## src/rtl/alu_req_arbiter.sv

```systemverilog
// Round-robin arbiter sharing one combinational ALU between two requesters.
// Holds ALU inputs for a settle window, then returns the tagged result on a valid/ready channel.
module alu_req_arbiter #(
   parameter int DW            = 16,
   parameter int SETTLE_CYCLES = 2
) (
   input  logic            clk,
   input  logic            rst,
   input  logic [1:0]      req_valid,
   output logic [1:0]      req_ready,
   input  logic [2:0]      req_op0,
   input  logic [2:0]      req_op1,
   input  logic [DW-1:0]   req_a0,
   input  logic [DW-1:0]   req_a1,
   input  logic [DW-1:0]   req_b0,
   input  logic [DW-1:0]   req_b1,
   output logic [DW-1:0]   alu_inp1,
   output logic [DW-1:0]   alu_inp2,
   output logic [2:0]      alu_op_code,
   input  logic [2*DW-1:0] alu_result,
   output logic            rsp_valid,
   input  logic            rsp_ready,
   output logic            rsp_id,
   output logic [2*DW-1:0] rsp_result,
   output logic            rsp_err,
   output logic            busy
);

   localparam int         CW     = 4;
   localparam logic [2:0] OP_DIV = 3'b011;

   typedef enum logic [1:0] {
      IDLE,
      ISSUE,
      RESP
   } state_t;

   state_t          state_q;
   state_t          state_d;
   logic            last_grant;
   logic            grant;
   logic            id_q;
   logic [CW-1:0]   settle_cnt;
   logic [2:0]      sel_op;
   logic [DW-1:0]   sel_a;
   logic [DW-1:0]   sel_b;
   logic            accept;
   logic            capture;
   logic            div_zero;

   // On a tie the requester that did not win last time gets the grant.
   always_comb begin
      grant    = (req_valid == 2'b11) ? ~last_grant : req_valid[1];
      sel_op   = grant ? req_op1 : req_op0;
      sel_a    = grant ? req_a1  : req_a0;
      sel_b    = grant ? req_b1  : req_b0;
      div_zero = (sel_op == OP_DIV) && (sel_b == '0);
   end

   always_comb begin
      state_d   = state_q;
      req_ready = 2'b00;
      accept    = 1'b0;
      capture   = 1'b0;
      case (state_q)
         IDLE: begin
            if (!rst && (req_valid != 2'b00)) begin
               accept    = 1'b1;
               req_ready = grant ? 2'b10 : 2'b01;
               state_d   = div_zero ? RESP : ISSUE;
            end
         end
         ISSUE: begin
            if (settle_cnt == '0) begin
               capture = 1'b1;
               state_d = RESP;
            end
         end
         RESP: begin
            if (rsp_ready) begin
               state_d = IDLE;
            end
         end
         default: state_d = IDLE;
      endcase
   end

   always_ff @(posedge clk) begin
      if (rst) begin
         state_q <= IDLE;
      end else begin
         state_q <= state_d;
      end
   end

   // The ALU registers double as the command latch; they are cleared on capture so
   // the ALU sees zeros outside the settle window.
   always_ff @(posedge clk) begin
      if (rst) begin
         last_grant  <= 1'b1;
         id_q        <= 1'b0;
         settle_cnt  <= '0;
         alu_inp1    <= '0;
         alu_inp2    <= '0;
         alu_op_code <= '0;
         rsp_id      <= 1'b0;
         rsp_result  <= '0;
         rsp_err     <= 1'b0;
      end else begin
         if (accept) begin
            last_grant <= grant;
            id_q       <= grant;
            if (div_zero) begin
               rsp_id     <= grant;
               rsp_result <= '0;
               rsp_err    <= 1'b1;
            end else begin
               alu_inp1    <= sel_a;
               alu_inp2    <= sel_b;
               alu_op_code <= sel_op;
               settle_cnt  <= CW'(SETTLE_CYCLES - 1);
            end
         end
         if (state_q == ISSUE) begin
            if (capture) begin
               rsp_result  <= alu_result;
               rsp_err     <= 1'b0;
               rsp_id      <= id_q;
               alu_inp1    <= '0;
               alu_inp2    <= '0;
               alu_op_code <= '0;
            end else begin
               settle_cnt <= settle_cnt - CW'(1);
            end
         end
      end
   end

   assign rsp_valid = (state_q == RESP);
   assign busy      = (state_q != IDLE);

endmodule

```

## config.mk

```make
export PLATFORM = ihp-sg13g2
export DESIGN_NAME = alu_req_arbiter
export DESIGN_NICKNAME = d
export VERILOG_FILES = /design/src/rtl/alu_req_arbiter.sv
export SDC_FILE = /design/constraint.sdc
export NUM_CORES = 1
export LEC_CHECK = 0
export ABC_CLOCK_PERIOD_IN_PS = 1700
export BUFFER_PORTS_ARGS = -buffer_cell sg13g2_buf_2
export CORE_MARGIN = 20
export CORE_UTILIZATION = 30
export CTS_CLUSTER_DIAMETER = 40
export CTS_CLUSTER_SIZE = 8
export DETAILED_ROUTE_END_ITERATION = 16
export GPL_TIMING_DRIVEN = 0
export PLACE_DENSITY_LB_ADDON = 0.3
export SLEW_MARGIN = 20
export SYNTH_ARGS = -nofsm -noshare
export SYNTH_HDL_FRONTEND = slang
export SYNTH_SLANG_ARGS = --single-unit
```

## constraint.sdc

```tcl
create_clock -name clk -period 1.7 [get_ports clk]
set_input_delay 0.085 -clock clk [delete_from_list [all_inputs] [get_ports clk]]
set_output_delay 0.085 -clock clk [all_outputs]
set_load 0.05 [all_outputs]
```

==> impl_metrics.json, run 1 <==
{
  "status": "finished, violations left",
  "violations": "max-fanout violations",
  "gp_congestion": 0.610,
  "cts_max_level": 4,
  "placed_cell_area_mm2": 0.00931,
  "pin_count": 180,
  "grt_overflow": 0,
  "place_inst": 673,
  "ant_nets": 0,
  "reg2reg_setup_slack_ns": 0.11,
  "finalCritPeriodShare": 0.937,
  "cts_tree": "done",
  "cp.arrival_ns": 1.76,
  "drive_gt1_frac": 0.306,
  "synth_commonest_cells": "dfrbpq_1 (77), inv_1 (59), nand2_1 (57), o21ai_1 (57), mux2_1 (51)",
  "antenna_cells": 0,
  "globalRoutemetal4Util": 0,
  "crit_path_max_fanout": 8,
  "antenna_found_initial": 0,
  "clkLatencyLatePin_ns": 0.29,
  "cp-startpoint": "last_grant",
  "clk_pin_slew_ns": 0.03,
  "crit_path_end_kind": "flop",
  "chipWidth_um": 193,
  "clock-sinks": 77,
  "dp.final_hpwl_mm": 15.6,
  "vdd_drop_max_uv": 6110,
  "min_path_type": "in -> reg",
  "max_cap_violations": 0,
  "grtUsagemetal3": 0.120,
  "avgViaCountPerCell": 5.04,
  "synth_most_common_cell": "dfrbpq_1",
  "whs_path_depth": 3,
  "die_h_um": 193,
  "fillCellCount": 1315,
  "syn_inst": 401,
  "tapCellCount": 0,
  "worst_pin_slew_ns": 0.277,
  "num_vias": 3690,
  "r2r-end": "rsp_result[17]",
  "grt_use_metal2": 0.167,
  "syn2layout_area_growth_pct": 52.5,
  "maxSlewViolCount": 0,
  "cts_max_path_buffers": 2,
  "min_to": "alu_inp1[1]",
  "slew_headroom": 0.890,
  "wl_per_cell_um": 26.6,
  "combPwrFrac": 0.159,
  "yosysWarningCount": 1,
  "utilization": 0.475,
  "synth.top_cell.area_share": 0.538,
  "power.density_mw_per_mm2": 526,
  "drtIter0Drc": 121,
  "syn_area_mm2": 0.00701,
  "yosys_most_used_dff": "dfrbpq_1",
  "seq_power_share": 0.480,
  "fp-row-count": 39,
  "internal-power_mw": 4.43,
  "pwr-share-clk": 0.361,
  "fin_nets": 838,
  "swShare": 0.213,
  "rr_startpoint": "last_grant",
  "grt_busiest_layer": "Metal2",
  "fmaxAchievable_mhz": 628,
  "cts_root_buffer": "buf_8",
  "fin_crit_ns": 1.59,
  "worstSetupPathType": "reg -> reg",
  "final_area_mm2": 0.0107,
  "cp-start-kind": "flop",
  "required_ns": 1.86,
  "hold_viol_final": 0,
  "final_cells": 732,
  "grt_pass1_vias": 3968,
  "drc": 0,
  "port_buffers": 178,
  "total_power_mw": 5.63,
  "yosysSeqAreaShare": 0.538,
  "rr_worst_depth": 10,
  "rsz0062_at_grt": "no",
  "initial_core_util": 0.312,
  "switching_power_mw": 1.20,
  "syn_avg_cell_area_um2": 17.5,
  "ys_types": 30,
  "grt_use_total": 0.0704,
  "hold_start": "req_a1[1]",
  "final-setup-viol-count": 0,
  "synthTopCellsByArea": "dfrbpq_1 (54%), mux2_1 (13%), o21ai_1 (7.4%)",
  "drv_fanout": 1,
  "wl_mm": 19.5,
  "core_area_mm2": 0.0225,
  "dieArea_mm2": 0.0372,
  "first_pass_iters": 4,
  "ys_seq_elements": 77,
  "cts_buffers": 17,
  "fin_skew_ns": 0.00438,
  "power.leakage_nw": 819,
  "yosys.area.top_type": "dfrbpq_1",
  "grt_pass1_wl_mm": 28.8,
  "grt_max_degree": 17
}
## cells by family after synthesis
kind of cell           synth area share
buffers and inverters            0.0883
AND/OR/NAND/NOR                   0.145
AO/OA/AOI/OAI                    0.0955
flip-flops                        0.538
multiplexers                      0.132
other                           0.00104
## metrics by stage
| step | setup slack [ns] | hold WS (ns) | TNS [ns] |
|---|---|---|---|
| 6_report | 0.108 | 0.0755 | 0 |
| 5_1_grt | 0.00244 | 0.0656 | 0 |
| 4_1_cts | 0.0210 | 0.0636 | 0 |
| 3_5_place_dp | -0.142 | 0.231 | -2.96 |
| 3_3_place_gp | 0.159 | 0.247 | 0 |
| 2_1_floorplan | 0.472 | 0.181 | 0 |
## repair_timing
action | in CTS | in global routing
gates resized for setup | 1 | 9
endpoints found under the hold margin | 35 | 0
hold buffers | 34 | 0
pin swaps | 1 | 1
setup endpoints to repair | 15 | 44
setup buffers | 1 | 4
## power by group through the flow
stage	registers [mW]	clock network [mW]	logic, mW
3_5_place_dp	2.72	0	0.842
5_1_grt	2.71	2.15	0.961
4_1_cts	2.70	2.08	0.894
2_1_floorplan	2.94	0	0.310
3_3_place_gp	2.72	0	0.814
6_report	2.70	2.03	0.895
## sequential cells by signal, indices dropped and copies added, names as in the netlist
register / count
id_q: 1
alu_inp2: 16
last_grant: 1
rsp_err: 1
alu_op_code: 3
settle_cnt: 4
rsp_id: 1
alu_inp1: 16
rsp_result: 32
state_q: 2
## routing by layer
metal   wire length, µm  part of all wire
Metal4              303             0.016
Metal3             9410              0.48
Metal2             9780              0.50
Metal5                0                 0
## area by class of cell
class | count | area [µm²] | share of cell area
tie | 77 | 559 | 0.0523
clock inverter | 3 | 16.3 | 0.00153
sequential | 77 | 3770 | 0.353
multi-input combinational | 241 | 2620 | 0.245
inverter | 60 | 328 | 0.0307
timing repair buffer | 235 | 2350 | 0.220
buffer | 22 | 290 | 0.0272
clock buffer | 17 | 749 | 0.0701
## worst max-delay path, stage by stage, from the launching register on
cell,delay [ns]
dfrbpq_1,0.19
nand2_2,0.05
and2_1,0.09
buf_2,0.09
nand4_1,0.17
a221oi_1,0.25
nand2b_1,0.13
buf_4,0.13
buf_8,0.08
buf_1,0.17
o21ai_1,0.11
## worst max path at each step
stage / endpoint / slack, ns / cells past startpoint
5_1_grt: req_ready[1] / 0.002 / 7
3_5_place_dp: rsp_result[31] / -0.14 / 11
3_3_place_gp: rsp_result[30] / 0.16 / 8
4_1_cts: alu_inp1[5] / 0.02 / 9
2_1_floorplan: alu_op_code[0] / 0.47 / 8
6_report: rsp_result[17] / 0.11 / 10
## cells in the final DEF, fill, tap and decap left out, types with 2 or more instances in the layout
cell           count
buf_2            192
and2_1            22
a22oi_1            3
nand3_1            2
o21ai_1           57
a221oi_1           3
buf_8              7
or3_1              2
mux2_1            51
a21oi_1            7
nand2_1           57
tiehi             77
nor2b_1            3
nand4_1            2
buf_16            16
nor3_1             4
inv_1             62
nor4_1             8
dfrbpq_1          77
buf_1             22
buf_4              3
nor2_1             7
nand2b_1           4
dlygate4sd3_1     34
Note: power is estimated with default switching activity, not from simulation.
==> inputs of run 2 (changes only) <==
--- a/config.mk
+++ b/config.mk
@@ -9,6 +9,7 @@
 export BUFFER_PORTS_ARGS = -buffer_cell sg13g2_buf_2
 export CORE_MARGIN = 20
 export CORE_UTILIZATION = 30
+export CTS_BUF_LIST = sg13g2_buf_8
 export CTS_CLUSTER_DIAMETER = 40
 export CTS_CLUSTER_SIZE = 8
 export DETAILED_ROUTE_END_ITERATION = 16
==> run 2 against run 1 <==
Against the previous run: the flow still finishes with violations (max-fanout violations); critical path type unchanged; combinational power fell by 5.1%; global-route usage fell by 0.22 points; non-clock buffer count fell by 31; power fell by 15%; sequential power barely moved; register-to-register slack barely moved; final area fell by 7.9%; largest power group unchanged; first-iteration DRC count rose by 2.5%; setup slack barely moved; clock skew fell by 0.0011 ns; core utilization fell by 3.8 points; die area did not move.
==> impl_metrics.json, run 2 (same netlist as run 1, synthesis figures left out) <==
{
  "crit_path_max_fanout": 8,
  "rr_worst_depth": 11,
  "r2r-end": "alu_inp2[9]",
  "drc": 0,
  "switching_power_mw": 1.07,
  "finalCritPeriodShare": 0.937,
  "cts_tree": "done",
  "worst_pin_slew_ns": 0.282,
  "drtIter0Drc": 124,
  "metal4_length_um": 187,
  "drt-metal2-wl_mm": 9.35,
  "status": "finished, violations left",
  "power.leakage_nw": 844,
  "reg_top3": "rsp_result (32), alu_inp1 (16), alu_inp2 (16)",
  "dp.final_hpwl_mm": 15.6,
  "seq_power_share": 0.564,
  "drive_gt1_frac": 0.320,
  "cts_max_path_buffers": 2,
  "pin_count": 180,
  "final-setup-viol-count": 0,
  "initial_core_util": 0.312,
  "port_buffers": 178,
  "fin_crit_ns": 1.59,
  "gp_congestion": 0.610,
  "first_pass_iters": 4,
  "cts_root_buffer": "buf_8",
  "largest-register": "rsp_result",
  "antenna_cells": 0,
  "min_to": "rsp_result[3]",
  "crit_path_end_kind": "flop",
  "hold_viol_final": 0,
  "drv_fanout": 1,
  "final_common_cell": "buf_2",
  "fp-row-count": 39,
  "whs_path_depth": 3,
  "reg2reg_setup_slack_ns": 0.11,
  "power.density_mw_per_mm2": 485,
  "fin_skew_ns": 0.00330,
  "clk_pin_slew_ns": 0.03,
  "internal-power_mw": 3.71,
  "clock-sinks": 77,
  "cts_max_level": 4,
  "maxSlewViolCount": 0,
  "min_path_type": "in -> reg",
  "utilization": 0.438,
  "final_cell_mix": "buf_2 (192), dfrbpq_1 (77), tiehi (77)",
  "cp-start-kind": "flop",
  "grt_pass1_vias": 3842,
  "worstSetupPathType": "reg -> reg",
  "num_vias": 3543,
  "cts_buffers": 17,
  "clkLatencyLatePin_ns": 0.23,
  "wl_mm": 18.7,
  "hold_start": "alu_result[3]",
  "grt_pass1_wl_mm": 27.7,
  "grt_use_total": 0.0682,
  "vdd_drop_max_uv": 6810,
  "swShare": 0.223,
  "syn2layout_area_growth_pct": 40.4,
  "violations": "max-fanout violations",
  "max_cap_violations": 0,
  "rsz0062_at_grt": "no",
  "dieArea_mm2": 0.0372,
  "wl_per_cell_um": 26.7,
  "combPwrFrac": 0.178,
  "fin_nets": 807,
  "largest_reg_flops": 32,
  "route.metal3.wl_mm": 9.21,
  "grt_max_degree": 17,
  "ant_nets": 0,
  "grt_overflow": 0,
  "pwr-share-clk": 0.258,
  "fmaxAchievable_mhz": 628,
  "die_h_um": 193,
  "core_area_mm2": 0.0225,
  "chipWidth_um": 193,
  "antenna_found_initial": 0,
  "total_power_mw": 4.78,
  "slew_headroom": 0.888,
  "required_ns": 1.79,
  "rr_startpoint": "last_grant",
  "cp.arrival_ns": 1.69,
  "avgViaCountPerCell": 5.05,
  "tapCellCount": 0
}
-- run 2: cell types whose count changed in the layout (fill, tap and decap cells not counted) --
| cell | delta |
|---|---|
| buf_16 | -16 |
| buf_1 | -1 |
| buf_8 | +16 |
| dlygate4sd3_1 | -30 |
-- run 2: what timing repair did --
item / in CTS / in global routing
cloned: 0 / 0
hold buffers: 2 / 2
pin swaps: 1 / 2
setup endpoints to repair: 19 / 44
setup buffers: 1 / 3
endpoints found under the hold margin: 1 / 2
resized for setup: 1 / 9
-- run 2: layout make-up --
cell class	count	area, µm²
Timing Repair Buffer	204	1850
Clock buffer	17	401
Buffer	22	290
Inverter	60	328
Clock inverter	3	16.3
Sequential cell	77	3770
Multi-Input combinational cell	241	2620
Fill cell	1401	12700
Tie cell	77	559
-- run 2: how the worst max path moves through the flow --
| stage | start | slack [ns] | to |
|---|---|---|---|
| 5_1_grt | state_q[0] | 0.003 | alu_inp1[7] |
| 2_1_floorplan | last_grant | 0.47 | alu_op_code[0] |
| 3_3_place_gp | req_b0[7] | 0.16 | rsp_result[30] |
| 6_report | last_grant | 0.11 | alu_inp2[9] |
| 3_5_place_dp | rst | -0.14 | rsp_result[31] |
| 4_1_cts | last_grant | 0.02 | alu_inp1[5] |
-- run 2: worst max-delay path, stage by stage, from the launching register on --
cell      delay, ns
dfrbpq_1       0.19
nand2_2        0.05
and2_1         0.09
buf_2          0.09
nand4_1        0.18
a221oi_1       0.26
buf_1          0.12
o21ai_1        0.06
buf_4          0.11
buf_8          0.08
buf_2          0.12
o21ai_1        0.10
-- run 2: through the flow --
stage,instances,worst slack (ns),area [µm²],TNS [ns],hold slack (ns)
floorplan,477,0.472,7560,0,0.181
global placement,655,0.159,9180,0,0.247
detailed placement,673,-0.142,9310,-2.96,0.231
CTS,696,0.0212,9770,0,0.00231
global route,701,0.00336,9840,0,0.000667
finish,701,0.108,9840,0,0.0163
-- run 2: power by group through the flow --
stage	sequential (mW)	clock [mW]	combinational (mW)
6_report	2.70	1.23	0.849
5_1_grt	2.71	1.36	0.914
4_1_cts	2.70	1.28	0.849
3_5_place_dp	2.72	0	0.842
3_3_place_gp	2.72	0	0.814
2_1_floorplan	2.94	0	0.310
-- run 2: layer usage --
metal	up-vias	part of all wire	GRT usage
Metal1	1895	-	-
Metal2	1592	0.50	0.158
Metal3	56	0.49	0.119
Metal4	0	0.010	0
Metal5	-	0	0
==> inputs of run 3 (changes only) <==
--- a/config.mk
+++ b/config.mk
@@ -14,7 +14,8 @@
 export CTS_CLUSTER_SIZE = 8
 export DETAILED_ROUTE_END_ITERATION = 16
 export GPL_TIMING_DRIVEN = 0
-export PLACE_DENSITY_LB_ADDON = 0.3
+export HOLD_SLACK_MARGIN = 0.12
+export PLACE_DENSITY_LB_ADDON = 0.1
 export SLEW_MARGIN = 20
 export SYNTH_ARGS = -nofsm -noshare
 export SYNTH_HDL_FRONTEND = slang
==> run 3 against run 2 <==
Against the previous run: critical endpoint is now alu_inp1[9]; core utilization is 2.5 points higher; die area stayed put; the run still ends with max-fanout violations unresolved; sequential cell count did not move; sequential power is essentially flat; hold slack improved by 0.12 ns.
==> impl_metrics.json, run 3 (same netlist as run 1, synthesis figures left out) <==
{
  "status": "finished, violations left",
  "violations": "max-fanout violations",
  "fmaxAchievable_mhz": 625,
  "final_cell_mix": "buf_2 (192), dfrbpq_1 (77), tiehi (77)",
  "register_area_mm2": 0.00377,
  "port_buffers": 178,
  "drv_fanout": 1,
  "avgViaCountPerCell": 4.88,
  "grt_pass1_vias": 3888,
  "grt_use_total": 0.0672,
  "hold_viol_final": 0,
  "cp-startpoint": "last_grant",
  "slew_headroom": 0.892,
  "crit_path_end_kind": "flop",
  "fillCellCount": 1368,
  "final_cells": 735,
  "required_ns": 1.81,
  "final_common_cell": "buf_2",
  "fp-row-count": 39,
  "chipWidth_um": 193,
  "cts_max_path_buffers": 2,
  "reg2reg_setup_slack_ns": 0.1,
  "worstSetupPathType": "reg -> reg",
  "tapCellCount": 0,
  "max_cap_violations": 0,
  "gp_congestion": 0.594,
  "place_inst": 673,
  "rr_startpoint": "last_grant",
  "r2r-end": "alu_inp1[9]",
  "wl_mm": 18.6,
  "min_path_type": "in -> reg",
  "die_h_um": 193,
  "finalCritPeriodShare": 0.941,
  "dp.final_hpwl_mm": 15.1,
  "ant_nets": 0,
  "antenna_found_initial": 0,
  "dieArea_mm2": 0.0372,
  "rr_worst_depth": 9,
  "first_pass_iters": 4,
  "worst_pin_slew_ns": 0.271,
  "clock-sinks": 77,
  "reg_top3": "rsp_result (32), alu_inp1 (16), alu_inp2 (16)",
  "final-setup-viol-count": 0,
  "cp-start-kind": "flop",
  "fin_skew_ns": 0.00345,
  "total_power_mw": 4.81,
  "fin_nets": 841,
  "grt_max_degree": 17,
  "crit_end": "alu_inp1[9]",
  "cts_tree": "done",
  "core_area_mm2": 0.0225,
  "grt_overflow": 0,
  "grt_pass1_wl_mm": 27.1,
  "antenna_cells": 0,
  "fin_crit_ns": 1.60,
  "crit_path_max_fanout": 8,
  "num_vias": 3589,
  "largest_reg_flops": 32,
  "syn2layout_area_growth_pct": 48.3,
  "power.density_mw_per_mm2": 463,
  "cts_max_level": 4,
  "vdd_drop_max_uv": 6520,
  "drc": 0,
  "drive_gt1_frac": 0.305,
  "initial_core_util": 0.312,
  "clk_pin_slew_ns": 0.03,
  "cp.arrival_ns": 1.71,
  "pin_count": 180,
  "maxSlewViolCount": 0,
  "cts_root_buffer": "buf_8",
  "clkLatencyLatePin_ns": 0.23,
  "power.leakage_nw": 820,
  "multi_input_area_mm2": 0.00262,
  "wl_per_cell_um": 25.3,
  "largest-register": "rsp_result",
  "rsz0062_at_grt": "no",
  "cts_buffers": 17,
  "drtIter0Drc": 137
}
## run 3: cell types whose count changed in the layout (fill, tap and decap cells not counted)
cell	delta
dlygate4sd3_1	+34
## run 3: worst min-delay path by stage
stage	from	to	cells past startpoint
CTS	req_a1[7]	alu_inp1[7]	3
finish	req_a1[12]	alu_inp1[12]	3
detailed placement	rst	id_q	2
global placement	alu_result[25]	rsp_result[25]	3
floorplan	alu_result[0]	rsp_result[0]	2
global route	req_a0[1]	alu_inp1[1]	3
## run 3: worst max-delay path: stages, from the launching register on
cell and delay [ns]:
dfrbpq_1 0.18, nand2_2 0.05, and2_1 0.09, buf_2 0.10
nand4_1 0.16, a221oi_1 0.24, nand2b_2 0.17, buf_8 0.08
buf_1 0.20, mux2_1 0.21
## run 3: final cells by class
cell class | instances | share of cell area
multi-input combinational | 241 | 0.252
buffer | 22 | 0.0279
inverter | 60 | 0.0316
tie | 77 | 0.0537
clock buffer | 17 | 0.0386
sequential | 77 | 0.363
timing repair buffer | 238 | 0.232
clock inverter | 3 | 0.00157
## run 3: routing by layer
| layer | track usage | share of wire | wire length, µm | vias to the layer above |
|---|---|---|---|---|
| Metal5 | 0 | 0 | 0 | - |
| Metal2 | 0.158 | 0.50 | 9320 | 1585 |
| Metal3 | 0.115 | 0.48 | 9010 | 45 |
| Metal4 | 0 | 0.015 | 277 | 0 |
| Metal1 | - | - | - | 1959 |
## run 3: power by group
part,total (mW),switching [mW],internal [mW]
Sequential,2.70,0.0488,2.65
Clock,1.23,0.493,0.732
Combinational,0.892,0.518,0.375
## run 3: what timing repair did
action / 4_1_cts / 5_1_grt
hold buffers: 36 / 2
endpoints found under the setup margin: 0 / 51
setup buffers: 0 / 4
hold endpoints to repair: 36 / 2
resized for setup: 0 / 10
## run 3: through the flow
step / hold slack (ns) / setup TNS [ns] / utilization / setup slack (ns) / cell area [µm²]
finish: 0.139 / 0 / 0.462 / 0.0995 / 10400
global route: 0.121 / 0 / 0.462 / 0.00791 / 10400
CTS: 0.122 / 0 / 0.458 / 0.0141 / 10300
detailed placement: 0.229 / -2.16 / 0.414 / -0.0757 / 9310
global placement: 0.247 / 0 / 0.408 / 0.159 / 9180
floorplan: 0.181 / 0 / - / 0.472 / 7560
